==> config.mk <==
export PLATFORM = ihp-sg13g2
export DESIGN_NAME = mem_copy_engine_flat
export DESIGN_NICKNAME = d
export VERILOG_FILES = /design/src/rtl/mem_copy_pkg.sv /design/src/rtl/mem_copy_if.sv /design/src/rtl/copy_range_check.sv /design/src/rtl/mem_copy_engine.sv /design/src/flat_wrapper.sv
export SDC_FILE = /design/constraint.sdc
export NUM_CORES = 1
export LEC_CHECK = 0
export BUFFER_PORTS_ARGS = -buffer_cell sg13g2_buf_2
export CORE_ASPECT_RATIO = 1.5
export CORE_MARGIN = 35
export CORE_UTILIZATION = 35
export DETAILED_ROUTE_END_ITERATION = 8
export MAX_ROUTING_LAYER = Metal4
export PLACE_DENSITY_LB_ADDON = 0.15
export RECOVER_POWER = 50
export SETUP_SLACK_MARGIN = 0.3
export SYNTH_ARGS = -nofsm -noshare
export SYNTH_HDL_FRONTEND = slang
export SYNTH_SLANG_ARGS = --single-unit
==> constraint.sdc <==
create_clock -name clk -period 2.89 [get_ports clk]
set_input_delay 0 -clock clk [delete_from_list [all_inputs] [get_ports clk]]
set_output_delay 0 -clock clk [all_outputs]
set_load 0.01 [all_outputs]
==> src/rtl/mem_copy_pkg.sv <==
// mem_copy_pkg: shared state encoding, mode constants and default widths for the copy engine
package mem_copy_pkg;
  localparam int AW_DEF = 9;
  localparam int DW_DEF = 32;
  localparam int LW_DEF = 7;
  localparam logic MODE_COPY = 1'b0;
  localparam logic MODE_FILL = 1'b1;
  typedef enum logic [2:0] {IDLE, CHECK, RD, WR, FIN} state_t;
endpackage

==> src/rtl/mem_copy_if.sv <==
// mem_copy_if: request/status handshake plus data-memory port of the copy engine
interface mem_copy_if
  import mem_copy_pkg::*;
#(
  parameter int AW = AW_DEF,
  parameter int DW = DW_DEF,
  parameter int LW = LW_DEF
) ();
  logic          start;
  logic          mode;
  logic [AW-1:0] src_addr;
  logic [AW-1:0] dst_addr;
  logic [LW-1:0] len;
  logic [DW-1:0] fill_data;
  logic          abort;
  logic          busy;
  logic          done;
  logic          err;
  logic [LW-1:0] xfer_cnt;
  logic          mem_re;
  logic          mem_we;
  logic [AW-1:0] mem_addr;
  logic [DW-1:0] mem_wdata;
  logic [DW-1:0] mem_rdata;
  modport master (
    input  start, mode, src_addr, dst_addr, len, fill_data, abort, mem_rdata,
    output busy, done, err, xfer_cnt, mem_re, mem_we, mem_addr, mem_wdata
  );
  modport slave (
    output start, mode, src_addr, dst_addr, len, fill_data, abort, mem_rdata,
    input  busy, done, err, xfer_cnt, mem_re, mem_we, mem_addr, mem_wdata
  );
endinterface

==> src/rtl/copy_range_check.sv <==
// copy_range_check: overflow check, memmove direction choice and starting pointers for one request
module copy_range_check
  import mem_copy_pkg::*;
#(
  parameter int AW = AW_DEF,
  parameter int LW = LW_DEF
) (
  input  logic          mode,
  input  logic [AW-1:0] src,
  input  logic [AW-1:0] dst,
  input  logic [LW-1:0] len,
  output logic          zero,
  output logic          range_err,
  output logic          desc,
  output logic [AW-1:0] src_start,
  output logic [AW-1:0] dst_start
);
  logic [AW:0] src_end;
  logic [AW:0] dst_end;
  logic        src_over;
  logic        dst_over;
  assign src_end   = {1'b0, src} + (AW+1)'(len);
  assign dst_end   = {1'b0, dst} + (AW+1)'(len);
  // one-past-end may equal 2^AW exactly; anything beyond leaves the memory
  assign src_over  = src_end[AW] && |src_end[AW-1:0];
  assign dst_over  = dst_end[AW] && |dst_end[AW-1:0];
  assign zero      = len == '0;
  assign range_err = dst_over || (mode == MODE_COPY && src_over);
  assign desc      = mode == MODE_COPY && dst > src && {1'b0, dst} < src_end;
  assign src_start = desc ? AW'(src_end - 1'b1) : src;
  assign dst_start = desc ? AW'(dst_end - 1'b1) : dst;
endmodule

==> src/rtl/mem_copy_engine.sv <==
// mem_copy_engine: multi-cycle memmove/fill engine owning the data-memory port while busy
module mem_copy_engine
  import mem_copy_pkg::*;
#(
  parameter int AW = AW_DEF,
  parameter int DW = DW_DEF,
  parameter int LW = LW_DEF
) (
  input logic clk,
  input logic reset,
  mem_copy_if.master bus
);
  state_t        state;
  logic [AW-1:0] src_p, dst_p, src_nx, dst_nx, src_start, dst_start, addr;
  logic [LW-1:0] rem, cnt;
  logic [DW-1:0] fill_r;
  logic          mode_r, desc_r, abort_r, busy, done, err, re, we;
  logic          zero, range_err, desc, last;
  copy_range_check #(.AW(AW), .LW(LW)) u_chk (
    .mode(mode_r), .src(src_p), .dst(dst_p), .len(rem),
    .zero(zero), .range_err(range_err), .desc(desc),
    .src_start(src_start), .dst_start(dst_start)
  );
  assign src_nx = desc_r ? src_p - 1'b1 : src_p + 1'b1;
  assign dst_nx = desc_r ? dst_p - 1'b1 : dst_p + 1'b1;
  // an abort seen during RD is held so the word it was reading still lands
  assign last   = rem == LW'(1) || bus.abort || abort_r;
  always_ff @(posedge clk or negedge reset)
    if (!reset) begin
      state   <= IDLE;
      busy    <= 1'b0;
      done    <= 1'b0;
      err     <= 1'b0;
      re      <= 1'b0;
      we      <= 1'b0;
      addr    <= '0;
      cnt     <= '0;
      src_p   <= '0;
      dst_p   <= '0;
      rem     <= '0;
      fill_r  <= '0;
      mode_r  <= MODE_COPY;
      desc_r  <= 1'b0;
      abort_r <= 1'b0;
    end else
      case (state)
        IDLE: begin
          done <= 1'b0;
          err  <= 1'b0;
          if (bus.start) begin
            state   <= CHECK;
            busy    <= 1'b1;
            cnt     <= '0;
            src_p   <= bus.src_addr;
            dst_p   <= bus.dst_addr;
            rem     <= bus.len;
            mode_r  <= bus.mode;
            fill_r  <= bus.fill_data;
            abort_r <= 1'b0;
          end
        end
        CHECK:
          if (zero || range_err) begin
            state <= FIN;
            busy  <= 1'b0;
            done  <= 1'b1;
            err   <= range_err;
          end else begin
            src_p  <= src_start;
            dst_p  <= dst_start;
            desc_r <= desc;
            state  <= mode_r == MODE_COPY ? RD : WR;
            re     <= mode_r == MODE_COPY;
            we     <= mode_r == MODE_FILL;
            addr   <= mode_r == MODE_COPY ? src_start : dst_start;
          end
        RD: begin
          state   <= WR;
          re      <= 1'b0;
          we      <= 1'b1;
          addr    <= dst_p;
          abort_r <= bus.abort;
        end
        WR: begin
          src_p <= src_nx;
          dst_p <= dst_nx;
          rem   <= rem - 1'b1;
          cnt   <= cnt + 1'b1;
          if (last) begin
            state <= FIN;
            we    <= 1'b0;
            busy  <= 1'b0;
            done  <= 1'b1;
          end else if (mode_r == MODE_COPY) begin
            state <= RD;
            we    <= 1'b0;
            re    <= 1'b1;
            addr  <= src_nx;
          end else
            addr <= dst_nx;
        end
        FIN: begin
          state <= IDLE;
          done  <= 1'b0;
          err   <= 1'b0;
        end
        default: state <= IDLE;
      endcase
  assign bus.busy      = busy;
  assign bus.done      = done;
  assign bus.err       = err;
  assign bus.xfer_cnt  = cnt;
  assign bus.mem_re    = re;
  assign bus.mem_we    = we;
  assign bus.mem_addr  = addr;
  assign bus.mem_wdata = we ? (mode_r == MODE_FILL ? fill_r : bus.mem_rdata) : '0;
endmodule

==> src/flat_wrapper.sv <==
// flat-port wrapper written by rule: the top's interface ports become plain ports
module mem_copy_engine_flat import mem_copy_pkg::*;
#(
  parameter int AW = AW_DEF,
  parameter int DW = DW_DEF,
  parameter int LW = LW_DEF
)
  (clk, reset, bus_start, bus_mode, bus_src_addr, bus_dst_addr, bus_len, bus_fill_data, bus_abort, bus_mem_rdata, bus_busy, bus_done, bus_err, bus_xfer_cnt, bus_mem_re, bus_mem_we, bus_mem_addr, bus_mem_wdata);
  mem_copy_if #(.AW(AW), .DW(DW), .LW(LW)) bus_i ();
  input logic clk;
  input logic reset;
  input wire logic [$bits(bus_i.start)-1:0] bus_start;
  input wire logic [$bits(bus_i.mode)-1:0] bus_mode;
  input wire logic [$bits(bus_i.src_addr)-1:0] bus_src_addr;
  input wire logic [$bits(bus_i.dst_addr)-1:0] bus_dst_addr;
  input wire logic [$bits(bus_i.len)-1:0] bus_len;
  input wire logic [$bits(bus_i.fill_data)-1:0] bus_fill_data;
  input wire logic [$bits(bus_i.abort)-1:0] bus_abort;
  input wire logic [$bits(bus_i.mem_rdata)-1:0] bus_mem_rdata;
  output wire logic [$bits(bus_i.busy)-1:0] bus_busy;
  output wire logic [$bits(bus_i.done)-1:0] bus_done;
  output wire logic [$bits(bus_i.err)-1:0] bus_err;
  output wire logic [$bits(bus_i.xfer_cnt)-1:0] bus_xfer_cnt;
  output wire logic [$bits(bus_i.mem_re)-1:0] bus_mem_re;
  output wire logic [$bits(bus_i.mem_we)-1:0] bus_mem_we;
  output wire logic [$bits(bus_i.mem_addr)-1:0] bus_mem_addr;
  output wire logic [$bits(bus_i.mem_wdata)-1:0] bus_mem_wdata;
  assign bus_i.start = bus_start;
  assign bus_i.mode = bus_mode;
  assign bus_i.src_addr = bus_src_addr;
  assign bus_i.dst_addr = bus_dst_addr;
  assign bus_i.len = bus_len;
  assign bus_i.fill_data = bus_fill_data;
  assign bus_i.abort = bus_abort;
  assign bus_i.mem_rdata = bus_mem_rdata;
  assign bus_busy = bus_i.busy;
  assign bus_done = bus_i.done;
  assign bus_err = bus_i.err;
  assign bus_xfer_cnt = bus_i.xfer_cnt;
  assign bus_mem_re = bus_i.mem_re;
  assign bus_mem_we = bus_i.mem_we;
  assign bus_mem_addr = bus_i.mem_addr;
  assign bus_mem_wdata = bus_i.mem_wdata;
  mem_copy_engine #(.AW(AW), .DW(DW), .LW(LW)) u_core (.clk(clk), .reset(reset), .bus(bus_i));
endmodule
Word level (Yosys, flattened, before mapping):

Index checks and enable logic that the tools add are counted.

* bitwise logic cells: 2
* reduce and logical (&&, ||, !) cells: 32
* add/subtract/negate cells: 10
* eq/ne operators: 12
* multiplexer cells: 46
* order comparisons: 2

Operator list (number)
* $mux 9: 12
* $pmux 9 s3: 3
* $mux 32: 2
* $sub 9x1->9 const B: 4
* $pmux 7 s2: 2
* $add 9x7->10: 2
* $add 9x1->9 const B: 2
* $reduce_or 9->1: 2
* $mux 1: 14
* $mux 7: 2
* $mux 3: 4
* $pmux 1 s3: 4
* $pmux 3 s4: 1
* $reduce_and 2->1: 6
* $reduce_and 3->1: 4
* $lt 9x10->1: 1
* $gt 9x9->1: 1
* $reduce_bool 3->1: 3
* $ne 2x2->1 const B: 4
* $reduce_and 4->1: 2
* $add 7x1->7 const B: 1
* $eq 7x1->1 const B: 1
* $logic_not 7->1: 1
* $sub 7x1->7 const B: 1
* other kinds (12): 25

* word-level logic and storage cells: 119
* input bits: 94
* output and inout port bits: 53
* flip-flop bits (word level): 84

Depth between registers and ports, before layout:

Gate-level depths: netlist (run 1).

* word-level depth: 8
* gate-level depth with buffers: 19
* gate-level depth less buffers: 12

Hierarchy:

From an unflattened synthesis (run 1), not the netlist that was laid out.

* cell total of the unflattened synthesis: 918
* area total of the unflattened synthesis: 13015.6 µm²

By module, submodules not included
* mem_copy_engine: seq. area each 4115.1 µm², cells an instance 599, times used 1, area each 9778.9 µm²
* copy_range_check: seq. area each 0.0 µm², cells an instance 319, times used 1, area each 3236.7 µm²

Worst setup path before layout (run 1):

OpenSTA, ideal clock, no wires.

* path type: register -> register
* start point: reg u_core.src_p[0]
* end point: reg u_core.dst_p[3]
* library setup time: 129 ps
* cell stages (with the launch flop): 18
* path slack: 711 ps
* required time: 2761 ps
* path buffers: 5
* arrival: 2050 ps
* clock period less this slack: 2179 ps
* cell sequence: dfrbpq_1 > buf_8 > and2_1 > buf_4 > a221oi_1 > o21ai_1 > buf_4 > a221oi_1 > or4_1 > nand4_1 > a221oi_1 > o21ai_1 > a21oi_1 > buf_4 > and2_1 > buf_8 > a221oi_1 > o21ai_1

* word-level cells in the longest chain between the ends: 8
* elaborated cells between the ends (all ways): 15
* those cells by class: add/sub: 1; order compare: 2; eq/ne: 1; mux: 3; reduce/logical: 8

RTL lines
* start, declared: RTL line mem_copy_engine.sv:14 `logic [AW-1:0] src_p, dst_p, src_nx, dst_nx, src_start, dst_start, addr;`
* start signal, assigned: RTL line mem_copy_engine.sv:54 `src_p <= bus.src_addr;`
* start signal, assigned: RTL line mem_copy_engine.sv:69 `src_p <= src_start;`
* start signal, assigned: RTL line mem_copy_engine.sv:85 `src_p <= src_nx;`
* parallel branches: the longest is 8 deep, another holds $add 9x7->10
* end signal, assigned: RTL line mem_copy_engine.sv:55 `dst_p <= bus.dst_addr;`
* end signal, assigned: RTL line mem_copy_engine.sv:70 `dst_p <= dst_start;`
* end signal, assigned: RTL line mem_copy_engine.sv:86 `dst_p <= dst_nx;`
* end, declared: RTL line mem_copy_engine.sv:14

Several ways; the timed one is not identified. The select of a mux whose other input is x is not followed.
A chain may end at the register's enable or synchronous reset.

Worst setup path in the final report (run 1):

* start point: reg u_core.rem[1]
* end point: reg u_core.addr[3] (netlist: u_core.bus.mem_addr[3])

* word-level cells in the longest chain between the ends: 8
* elaborated cells between the ends (all ways): 25
* those cells by class: add/sub: 4; order compare: 1; eq/ne: 3; mux: 5; reduce/logical: 12

RTL lines
* start, declared: RTL line mem_copy_engine.sv:15 `logic [LW-1:0] rem, cnt;`
* start signal, assigned: RTL line mem_copy_engine.sv:56 `rem <= bus.len;`
* start signal, assigned: RTL line mem_copy_engine.sv:87 `rem <= rem - 1'b1;`
* parallel branches: the longest is 8 deep, another holds $add 9x7->10
* end signal, assigned: RTL line mem_copy_engine.sv:75 `addr <= mode_r == MODE_COPY ? src_start : dst_start;`
* end signal, assigned: RTL line mem_copy_engine.sv:81 `addr <= dst_p;`
* end signal, assigned: RTL line mem_copy_engine.sv:98 `addr <= src_nx;`
* end, declared: RTL line mem_copy_engine.sv:14

Several ways; the timed one is not identified. The select of a mux whose other input is x is not followed.

==> out/qor.yml, run 1 <==
critical_path:
  worst-path-max-fanout: 6
  crit_path_cell_trace: "buf_8, nor2_1, o21ai_1, a21o_1, a221oi_1, buf_2, buf_2, o21ai_1, nand4_1, a221oi_1, o21ai_1, a21oi_2, buf_2, nand2_1, xnor2_1, o21ai_1"
  worst-path-buf-inv: 4
  cpPeakStageDelay_ns: 0.23
  critPathTopFamily: "compound AO/OA/AOI/OAI gates"
  cp_data_arrival_time_ns: 2.59
  cp_slowest_cell: "a221oi_1"
  worst_setup_path_end_kind: "flop"
  cp.required_ns: 3.05
  path_class: "reg -> reg"
  startpoint_type: "flop"
  crit_top_cell: "o21ai_1"
die:
  ios: 147
  die_area_um2: 68900
  start_util_pct: 35.7
  tapCellCount: 0
  fp.dieH_um: 304
  num_rows: 61
  coreArea_um2: 36000
  die_x_um: 226
clock_network:
  clk_pin_slew_ns: 0.03
  cts_tree: "built"
  numCtsBuffers: 17
  cts.htree.levels: 4
  cts_buffer_depth: 2
  root_buffer: "buf_8"
  clock-sinks: 84
  insertion_delay_ns: 0.30
synthesis:
  synth.avg_cell_area_um2: 13.9
  netlist_instances: 924
  synth_top_cell_by_area: "dfrbpq_1"
  synth_warnings: 1
  synth_top_flop_cell: "dfrbpq_1"
  synth_most_common_cell: "nand2_1"
  synth_area_leaders: "dfrbpq_1 32%, mux2_1 12%, o21ai_1 5.9%"
  synth-seq-cells: 84
  ys_types: 31
  seq_area_frac_synth_pct: 32.1
  synth_common_cells: "87 x nand2_1, 84 x dfrbpq_1, 83 x o21ai_1, 82 x mux2_1, 73 x buf_1"
  synth_nets: 1018
  mappedNetlistArea_um2: 12800
  yosysTopAreaCellShare_pct: 32.1
status:
  outcome: "complete, but fails checks"
  violations: "max-fanout violations"
sta:
  fmax_ghz: 0.412
  rsz0062_at_grt: "false"
  setup_tns_ns: 0
  drv_fanout: 1
  timing.final.ws_setup_ns: 0.461
  tightest_slew_ns: 0.581
  setup_viol: 0
  hold_viol: 0
  slew_headroom_pct: 76.8
  period_share_pct: 84.1
  skew_ns: 0.00455
  period_minus_slack_ns: 2.43
  timing.hold.ws_ns: 0.0311
  maxSlewViolCount: 0
finish:
  fin_nets: 1295
  nFillCells: 2252
  synthToLayoutAreaGrowth_pct: 26.9
  drive_gt1_share_pct: 14.4
  n_antenna_cell: 0
  fin_area_um2: 16300
global_route:
  metal3_usage_pct: 10.8
  antenna_found_initial: 0
  grt_usage_pct: 10.1
  grt-ovfl-total: 0
  grt_use_metal2_pct: 19.0
  grt_util_metal4_pct: 0.327
  grt_pass1_wl_um: 56500
  grt_pass1_vias: 7426
  busiest_layer: "Metal2"
  grt_max_degree: 17
hold_path:
  hold_class: "in -> reg"
detailed_routing:
  num_vias: 7856
  firstDrtPassIters: 5
  remaining_drc_errors: 0
  wl_per_cell_um: 32.6
  wl_um: 39500
  postRouteAntennaNets: 0
  vias_per_cell: 6.49
  initialDrtViolationCount: 633
placement:
  gp_congestion: 0.679
  dp_hpwl_um: 31900
  dpl_worst_slack_ns: 0.208
  numPortBuffers: 146
  place_area_um2: 14200
run:
  drv_cap: 0
==> per-stage QoR <==
stage	instances	util, %
6_report	1211	45.2
5_1_grt	1211	45.2
4_1_cts	1188	44.7
3_5_place_dp	1089	39.5
3_3_place_gp	1089	39.5
2_1_floorplan	924	-
==> path summary, 6_finish.rpt <==
path	start	end	slack [ns]	cells past startpoint
max	u_core.rem[1]	u_core.bus.mem_addr[3]	0.46	16
min	bus_src_addr[8]	u_core.src_p[8]	0.03	5
max reg2reg	u_core.rem[1]	u_core.bus.mem_addr[3]	0.46	16
min reg2reg	u_core.bus.busy	u_core.bus.busy	0.29	2
max in group asynchronous	reset	u_core.rem[6]	1.71	5
min in group asynchronous	reset	u_core.src_p[7]	0.42	2
==> area by class of cell <==
cell class | count | area [um2] | area share (%)
Sequential cell | 84 | 4130 | 25.4
Inverter | 34 | 187 | 1.15
Clock inverter | 12 | 65.3 | 0.401
Timing Repair Buffer | 348 | 3350 | 20.6
Clock buffer | 17 | 749 | 4.60
Multi-Input combinational cell | 716 | 7790 | 47.9
==> worst register-to-register path, stage by stage, from the launching register on <==
cell and delay (ns):
dfrbpq_2 0.22, buf_8 0.09, nor2_1 0.03, o21ai_1 0.17, a21o_1 0.18, a221oi_1 0.08
buf_2 0.11, buf_2 0.08, o21ai_1 0.14, nand4_1 0.15, a221oi_1 0.23, o21ai_1 0.19
a21oi_2 0.13, buf_2 0.15, nand2_1 0.08, xnor2_1 0.17, o21ai_1 0.11
==> kinds of logic after synthesis <==
| group | share of synthesized area [%] |
|---|---|
| buffers and inverters | 7.40 |
| XOR/XNOR | 6.90 |
| flip-flops | 32.1 |
| multiplexers | 11.6 |
| AO/OA/AOI/OAI | 18.8 |
| AND/OR/NAND/NOR | 23.2 |
==> repair_timing <==
action,in CTS,in global routing
hold buffers,58,1
pin swaps,6,13
resized for setup,1,21
endpoints found under the setup margin,21,28
endpoints found under the hold margin,59,1
setup buffers,12,22
==> per-layer routing <==
| layer | part of all wire (%) | wire length (um) |
|---|---|---|
| Metal5 | 0 | 0 |
| Metal4 | 8.1 | 3210 |
| Metal2 | 50 | 19700 |
| Metal3 | 42 | 16600 |
==> cell usage in the layout, fill, tap and decap left out <==
cell | Yosys | final
buf_1 | 73 | 149
buf_2 | 9 | 136
nand2_1 | 87 | 85
o21ai_1 | 83 | 83
mux2_1 | 82 | 81
dfrbpq_1 | 84 | 78
nor2_1 | 68 | 67
a21oi_1 | 67 | 64
dlygate4sd3_1 | 0 | 59
and2_1 | 57 | 56
xnor2_1 | 48 | 48
inv_1 | 34 | 45
a221oi_1 | 35 | 35
nor3_1 | 24 | 24
a21o_1 | 23 | 23
a22oi_1 | 23 | 23
nand3_1 | 22 | 22
buf_16 | 0 | 16
nand2b_1 | 15 | 15
or2_1 | 13 | 13
xor2_1 | 13 | 13
nor2b_1 | 13 | 13
nand4_1 | 10 | 10
or4_1 | 8 | 8
nor4_1 | 7 | 7
dfrbpq_2 | 0 | 6
and4_1 | 5 | 5
or3_1 | 4 | 4
nand3b_1 | 4 | 4
and3_1 | 3 | 3
a21oi_2 | 0 | 3
nand2_2 | 1 | 3
buf_8 | 4 | 3
buf_4 | 4 | 2
mux2_2 | 0 | 1
and2_2 | 0 | 1
inv_2 | 0 | 1
nor2_2 | 0 | 1
nor4_2 | 1 | 1
==> state kept, by name, summed over array words and instances, names as in the netlist <==
name                 count
u_core.desc_r            1
u_core.bus.mem_addr      9
u_core.src_p             9
u_core.dst_p             9
u_core.bus.busy          1
u_core.state             3
u_core.bus.xfer_cnt      7
u_core.abort_r           1
u_core.mode_r            1
u_core.bus.done          1
u_core.rem               7
u_core.bus.mem_we        1
u_core.bus.mem_re        1
u_core.fill_r           32
u_core.bus.err           1
Power of run 1 is left out: the tool's default activity adds up to more than one toggle a clock period on the data nets, which glitch-free logic cannot reach.
==> run 2, diff against run 1 <==
==> constraint.sdc (replaced) <==
create_clock -name clk -period 2.2 [get_ports clk]
set_input_delay 0 -clock clk [delete_from_list [all_inputs] [get_ports clk]]
set_output_delay 0 -clock clk [all_outputs]
set_load 0.01 [all_outputs]
==> run 2 against run 1 <==
  * The run ends with max-fanout violations, negative setup slack unresolved
  * Die area did not move
  * Critical endpoint is now u_core.bus.mem_addr[4]
  * Global-route usage rose by 0.37 points
  * Critical path depth rose by 1
  * Clock skew rose by 0.0027 ns
  * Register-to-register slack got worse by 0.61 ns
  * Cell count rose by 12%
  * Non-clock buffer count rose by 140
  * Final area rose by 10%
  * Fmax rose by 3.2%
  * Via count rose by 5.5%
  * Utilization rose by 4.5 points
  * Setup slack got worse by 0.61 ns
==> out/qor.yml, run 2 (synthesis results as in run 1) <==
sta:
  setup_tns_ns: -2.67  # was 0 ns
  skew_ns: 0.00728  # was 0.00455 ns
  hold_viol: 0  # unchanged
  period_share_pct: 107  # was 84.1%
  fmax_ghz: 0.425  # was 0.412 GHz
  setup_viol: 30  # was 0
  maxSlewViolCount: 0  # unchanged
  timing.final.ws_setup_ns: -0.153  # was 0.461 ns
  rsz0062_at_grt: "true"  # was false
  drv_fanout: 1  # unchanged
  slew_headroom_pct: 78.8  # was 76.8%
  tightest_slew_ns: 0.532  # was 0.581 ns
  period_minus_slack_ns: 2.35  # was 2.43 ns
detailed_routing:
  vias_per_cell: 6.13  # was 6.49
  initialDrtViolationCount: 576  # was 633
  postRouteAntennaNets: 0  # unchanged
  firstDrtPassIters: 4  # was 5
  wl_um: 40700  # was 39500 um
  num_vias: 8285  # was 7856
  remaining_drc_errors: 0  # unchanged
  wl_per_cell_um: 30.1  # was 32.6 um
critical_path:
  cpPeakStageDelay_ns: 0.29  # was 0.23 ns
  worst-path-buf-inv: 5  # was 4
  startpoint_type: "flop"  # unchanged
  critPathTopFamily: "compound AO/OA/AOI/OAI gates"  # unchanged
  worst_setup_path_end_kind: "flop"  # unchanged
  crit_top_cell: "buf_2"  # was o21ai_1
  r2r_start: "u_core.rem[1]"  # unchanged
  path_class: "reg -> reg"  # unchanged
  cp_slowest_cell: "or4_1"  # was a221oi_1
  startpoint: "u_core.rem[1]"  # unchanged
  worst-path-max-fanout: 6  # unchanged
  cp_data_arrival_time_ns: 2.54  # was 2.59 ns
  cp.required_ns: 2.38  # was 3.05 ns
  crit_path_cell_trace: "buf_2, nor2_1, o21ai_1, buf_2, a21oi_2, a221oi_1, nand2_1, buf_2, nand3_1, a21oi_1, or4_1, buf_8, buf_8, a221oi_1, xnor2_1, o21ai_1, mux2_1"  # was buf_8, nor2_1, o21ai_1, a21o_1, a221oi_1, buf_2, buf_2, o21ai_1, nand4_1, a221oi_1, o21ai_1, a21oi_2, buf_2, nand2_1, xnor2_1, o21ai_1
clock_network:
  clock-sinks: 84  # unchanged
  clk_pin_slew_ns: 0.03  # about the same
  numCtsBuffers: 17  # unchanged
  insertion_delay_ns: 0.30  # about the same
  cts_buffer_depth: 2  # unchanged
  cts_tree: "built"  # unchanged
  cts.htree.levels: 4  # unchanged
  root_buffer: "buf_8"  # unchanged
finish:
  layout_commonest_cell: "buf_1"  # unchanged
  n_antenna_cell: 0  # unchanged
  drive_gt1_share_pct: 18.6  # was 14.4%
  seq_area_um2: 4120  # was 4130 um2
  regMostFlops: "u_core.fill_r"  # unchanged
  fin_cells: 1351  # was 1211
  fin_nets: 1435  # was 1295
  synthToLayoutAreaGrowth_pct: 39.6  # was 26.9%
  fin_util_pct: 49.8  # was 45.2%
  multi_input_area_um2: 7920  # was 7790 um2
  largest_reg_flops: 32  # unchanged
  nFillCells: 2179  # was 2252
  final_cell_mix: "233 x buf_1, 165 x buf_2, 83 x o21ai_1"  # was 149 x buf_1, 136 x buf_2, 85 x nand2_1
placement:
  dpl_worst_slack_ns: -0.200  # was 0.208 ns
  dpl.cell_count: 1218  # was 1089
  numPortBuffers: 146  # unchanged
  dp_hpwl_um: 33100  # was 31900 um
  gp_congestion: 0.682  # was 0.679
hold_path:
  hold_class: "in -> reg"  # unchanged
  worstHoldStart: "bus_fill_data[13]"  # was bus_src_addr[8]
die:
  ios: 147  # unchanged
  num_rows: 61  # unchanged
  coreArea_um2: 36000  # unchanged
  die_area_um2: 68900  # unchanged
  die_x_um: 226  # unchanged
  tapCellCount: 0  # unchanged
  fp.dieH_um: 304  # unchanged
  start_util_pct: 35.7  # unchanged
global_route:
  grt_pass1_wl_um: 59400  # was 56500 um
  antenna_found_initial: 0  # unchanged
  grt_usage_pct: 10.5  # was 10.1%
  grt_max_degree: 17  # unchanged
  grt-ovfl-total: 0  # unchanged
  grt_pass1_vias: 8238  # was 7426
status:
  outcome: "complete, but fails checks"  # unchanged
  violations: "max-fanout violations, negative setup slack"  # was max-fanout violations
run:
  drv_cap: 0  # unchanged
-- run 2: final cells by class --
type / instances / share of cell area, %
multi-input combinational: 716 / 44.2
timing repair buffer: 488 / 27.1
sequential: 84 / 23.0
clock buffer: 17 / 4.19
inverter: 34 / 1.03
clock inverter: 12 / 0.365
-- run 2: path summary, 6_finish.rpt --
check,to,slack [ns],depth (start not counted)
setup / recovery,u_core.bus.mem_addr[4],-0.15,17
hold / removal,u_core.fill_r[13],0.25,3
setup reg to reg,u_core.bus.mem_addr[4],-0.15,17
hold reg to reg,u_core.bus.busy,0.29,2
max in group asynchronous,u_core.bus.xfer_cnt[4],1.01,5
min in group asynchronous,u_core.dst_p[8],0.42,2
-- run 2: worst min-delay path, delay by kind of cell --
family / cells / cell delay [ns]
multiplexers: 1 / 0.08
buffers and inverters: 2 / 0.41
-- run 2: through the flow --
step	hold slack [ns]	cell area [um2]
after floorplan	0.0956	12900
after global routing	0.223	17900
after detailed placement	0.178	15300
final	0.253	17900
after global placement	0.169	15300
after CTS	0.223	17600
-- run 2: repair_timing --
item / CTS / global route
setup buffers: 27 / 16
pin swaps: 31 / 23
endpoints found under the setup margin: 36 / 36
hold buffers: 61 / 0
resized for setup: 43 / 34
endpoints found under the hold margin: 64 / 0
-- run 2: metal layers --
layer | track usage [%] | routed length, um
Metal5 | - | 0
Metal4 | 0.339 | 2310
Metal3 | 11.7 | 17800
Metal2 | 19.0 | 20500
Power of run 2 is left out for the same reason.
==> run 3, diff against run 2 <==
--- a/config.mk
+++ b/config.mk
@@ -6,9 +6,11 @@
 export NUM_CORES = 1
 export LEC_CHECK = 0
 export BUFFER_PORTS_ARGS = -buffer_cell sg13g2_buf_2
+export CELL_PAD_IN_SITES_DETAIL_PLACEMENT = 1
+export CELL_PAD_IN_SITES_GLOBAL_PLACEMENT = 2
 export CORE_ASPECT_RATIO = 1.5
 export CORE_MARGIN = 35
-export CORE_UTILIZATION = 35
+export CORE_UTILIZATION = 33
 export DETAILED_ROUTE_END_ITERATION = 8
 export MAX_ROUTING_LAYER = Metal4
 export PLACE_DENSITY_LB_ADDON = 0.15
==> run 3 against run 2 <==
  * The run still ends with max-fanout violations, negative setup slack unresolved
  * Wire length grew 10%
  * Critical path type unchanged
  * Clock skew is 0.011 ns higher
  * Highest routed layer unchanged
  * Via count fell by 1.7%
  * First-iteration DRC count decreased by 33%
  * Final area shrank 0.43%
  * Cell count decreased by 0.81%
  * Flip-flop and latch count did not move
  * Global-route usage increased by 0.78 points
  * Register-to-register slack barely moved
  * Non-clock buffer count decreased by 11
  * Critical path depth rose by 1
==> out/qor.yml, run 3 (synthesis results as in run 1) <==
status:
  outcome: "complete, but fails checks"  # unchanged
  violations: "max-fanout violations, negative setup slack"  # unchanged
clock_network:
  cts.htree.levels: 4  # unchanged
  root_buffer: "buf_8"  # unchanged
  numCtsBuffers: 17  # unchanged
  clk_pin_slew_ns: 0.03  # about the same
  cts_buffer_depth: 2  # unchanged
  clock-sinks: 84  # unchanged
  insertion_delay_ns: 0.31  # was 0.30 ns
  cts_tree: "built"  # unchanged
run:
  drv_cap: 0  # unchanged
sta:
  slew_headroom_pct: 81.5  # was 78.8%
  setup_tns_ns: -2.37  # was -2.67 ns
  fmax_ghz: 0.425  # about the same
  rsz0062_at_grt: "true"  # unchanged
  timing.final.ws_setup_ns: -0.152  # was -0.153 ns
  setup_viol: 27  # was 30
  timing.hold.ws_ns: 0.0529  # was 0.253 ns
  maxSlewViolCount: 0  # unchanged
  skew_ns: 0.0178  # was 0.00728 ns
  drv_fanout: 1  # unchanged
  hold_viol: 0  # unchanged
  period_share_pct: 107  # about the same
  tightest_slew_ns: 0.463  # was 0.532 ns
  period_minus_slack_ns: 2.35  # about the same
hold_path:
  hold_class: "in -> reg"  # unchanged
  worstHoldStart: "bus_src_addr[0]"  # was bus_fill_data[13]
  holdPathEnd: "u_core.src_p[0]"  # was u_core.fill_r[13]
  worstHoldPathCells: 4  # was 3
die:
  tapCellCount: 0  # unchanged
  die_area_um2: 71900  # was 68900 um2
  num_rows: 63  # was 61
  start_util_pct: 33.5  # was 35.7%
  coreArea_um2: 38300  # was 36000 um2
  fp.dieH_um: 311  # was 304 um
  ios: 147  # unchanged
  die_x_um: 231  # was 226 um
finish:
  final_cell_mix: "225 x buf_1, 163 x buf_2, 83 x o21ai_1"  # was 233 x buf_1, 165 x buf_2, 83 x o21ai_1
  multi_input_area_um2: 7970  # was 7920 um2
  nFillCells: 2763  # was 2179
  regMostFlops: "u_core.fill_r"  # unchanged
  fin_area_um2: 17800  # was 17900 um2
  n_antenna_cell: 0  # unchanged
  seq_area_um2: 4120  # about the same
  drive_gt1_share_pct: 19.4  # was 18.6%
  fin_cells: 1340  # was 1351
  layout_commonest_cell: "buf_1"  # unchanged
  fin_nets: 1424  # was 1435
  largest_reg_flops: 32  # unchanged
  synthToLayoutAreaGrowth_pct: 39.0  # was 39.6%
critical_path:
  cp_data_arrival_time_ns: 2.55  # was 2.54 ns
  startpoint: "u_core.rem[1]"  # unchanged
  worst_setup_path_end_kind: "flop"  # unchanged
  worst-r2r-setup-slack_ns: -0.15  # about the same
  cp.required_ns: 2.39  # was 2.38 ns
  reg2reg_to: "u_core.dst_p[0]"  # was u_core.bus.mem_addr[4]
  r2r_start: "u_core.rem[1]"  # unchanged
  r2r_cells: 18  # was 17
  worst-path-max-fanout: 6  # unchanged
  startpoint_type: "flop"  # unchanged
  path_class: "reg -> reg"  # unchanged
placement:
  gp_congestion: 0.703  # was 0.682
  dpl.cell_count: 1207  # was 1218
  numPortBuffers: 146  # unchanged
  place_area_um2: 15200  # was 15300 um2
  dp_hpwl_um: 36400  # was 33100 um
detailed_routing:
  remaining_drc_errors: 0  # unchanged
  postRouteAntennaNets: 0  # unchanged
  vias_per_cell: 6.08  # was 6.13
  firstDrtPassIters: 4  # unchanged
  wl_um: 44900  # was 40700 um
  num_vias: 8141  # was 8285
  initialDrtViolationCount: 384  # was 576
  wl_per_cell_um: 33.5  # was 30.1 um
global_route:
  grt_pass1_vias: 8539  # was 8238
  grt_usage_pct: 11.2  # was 10.5%
  grt_max_degree: 17  # unchanged
  grt-ovfl-total: 0  # unchanged
  antenna_found_initial: 0  # unchanged
  grt_pass1_wl_um: 66000  # was 59400 um
## run 3: changes by cell type in the layout (fill, tap and decap cells not counted), sizes merged
cell / previous run / this run
buf: 444 / 434
dlygate4sd3: 61 / 60
## run 3: what timing repair did
item | in CTS | in global routing
hold buffers | 60 | 0
pin swaps | 47 | 30
setup endpoints to repair | 36 | 37
hold endpoints to repair | 62 | 0
setup buffers | 29 | 15
resized for setup | 64 | 23
## run 3: area by class of cell
cell class / count / share of cell area [%]
flip-flops and latches: 84 / 23.1
clock buffers: 17 / 4.20
repair buffers: 477 / 26.6
inverters: 34 / 1.04
multi-input cells: 716 / 44.7
clock inverters: 12 / 0.366
## run 3: critical path, stage by stage (launching register included)
cell and delay [ns]:
dfrbpq_2 0.20, buf_8 0.08, nor2_2 0.02, o21ai_1 0.18
buf_2 0.15, nand2_2 0.04, a221oi_1 0.16, buf_1 0.13
nand2_2 0.10, nand4_1 0.09, nand4_1 0.12, or4_1 0.20
buf_8 0.10, a221oi_1 0.15, buf_2 0.15, nand2_2 0.06
buf_1 0.09, a221oi_1 0.12, a21o_1 0.10
## run 3: metrics by stage
step | utilization (%) | setup slack [ns]
3_3_place_gp | 39.7 | -0.303
4_1_cts | 45.9 | -0.109
2_1_floorplan | - | 0.0381
3_5_place_dp | 39.7 | -0.376
5_1_grt | 46.5 | -0.321
6_report | 46.5 | -0.152
## run 3: metal layers
metal	vias to the layer above	routed length [um]	track usage (%)	part of all wire [%]
Metal1	4131	-	-	-
Metal3	162	19000	12.3	42
Metal4	0	1510	0.337	3.4
Metal2	3848	24400	20.8	54
Metal5	-	0	-	0
## run 3: worst max path at each step
stage                             endpoint  slack, ns  cells past startpoint
global route               u_core.dst_p[4]      -0.32                     18
finish                     u_core.dst_p[0]      -0.15                     18
global placement           u_core.src_p[0]      -0.30                     15
floorplan                  u_core.dst_p[3]       0.04                     17
detailed placement         u_core.src_p[0]      -0.38                     15
CTS                 u_core.bus.mem_addr[1]      -0.11                     17
Power of run 3 is left out for the same reason.
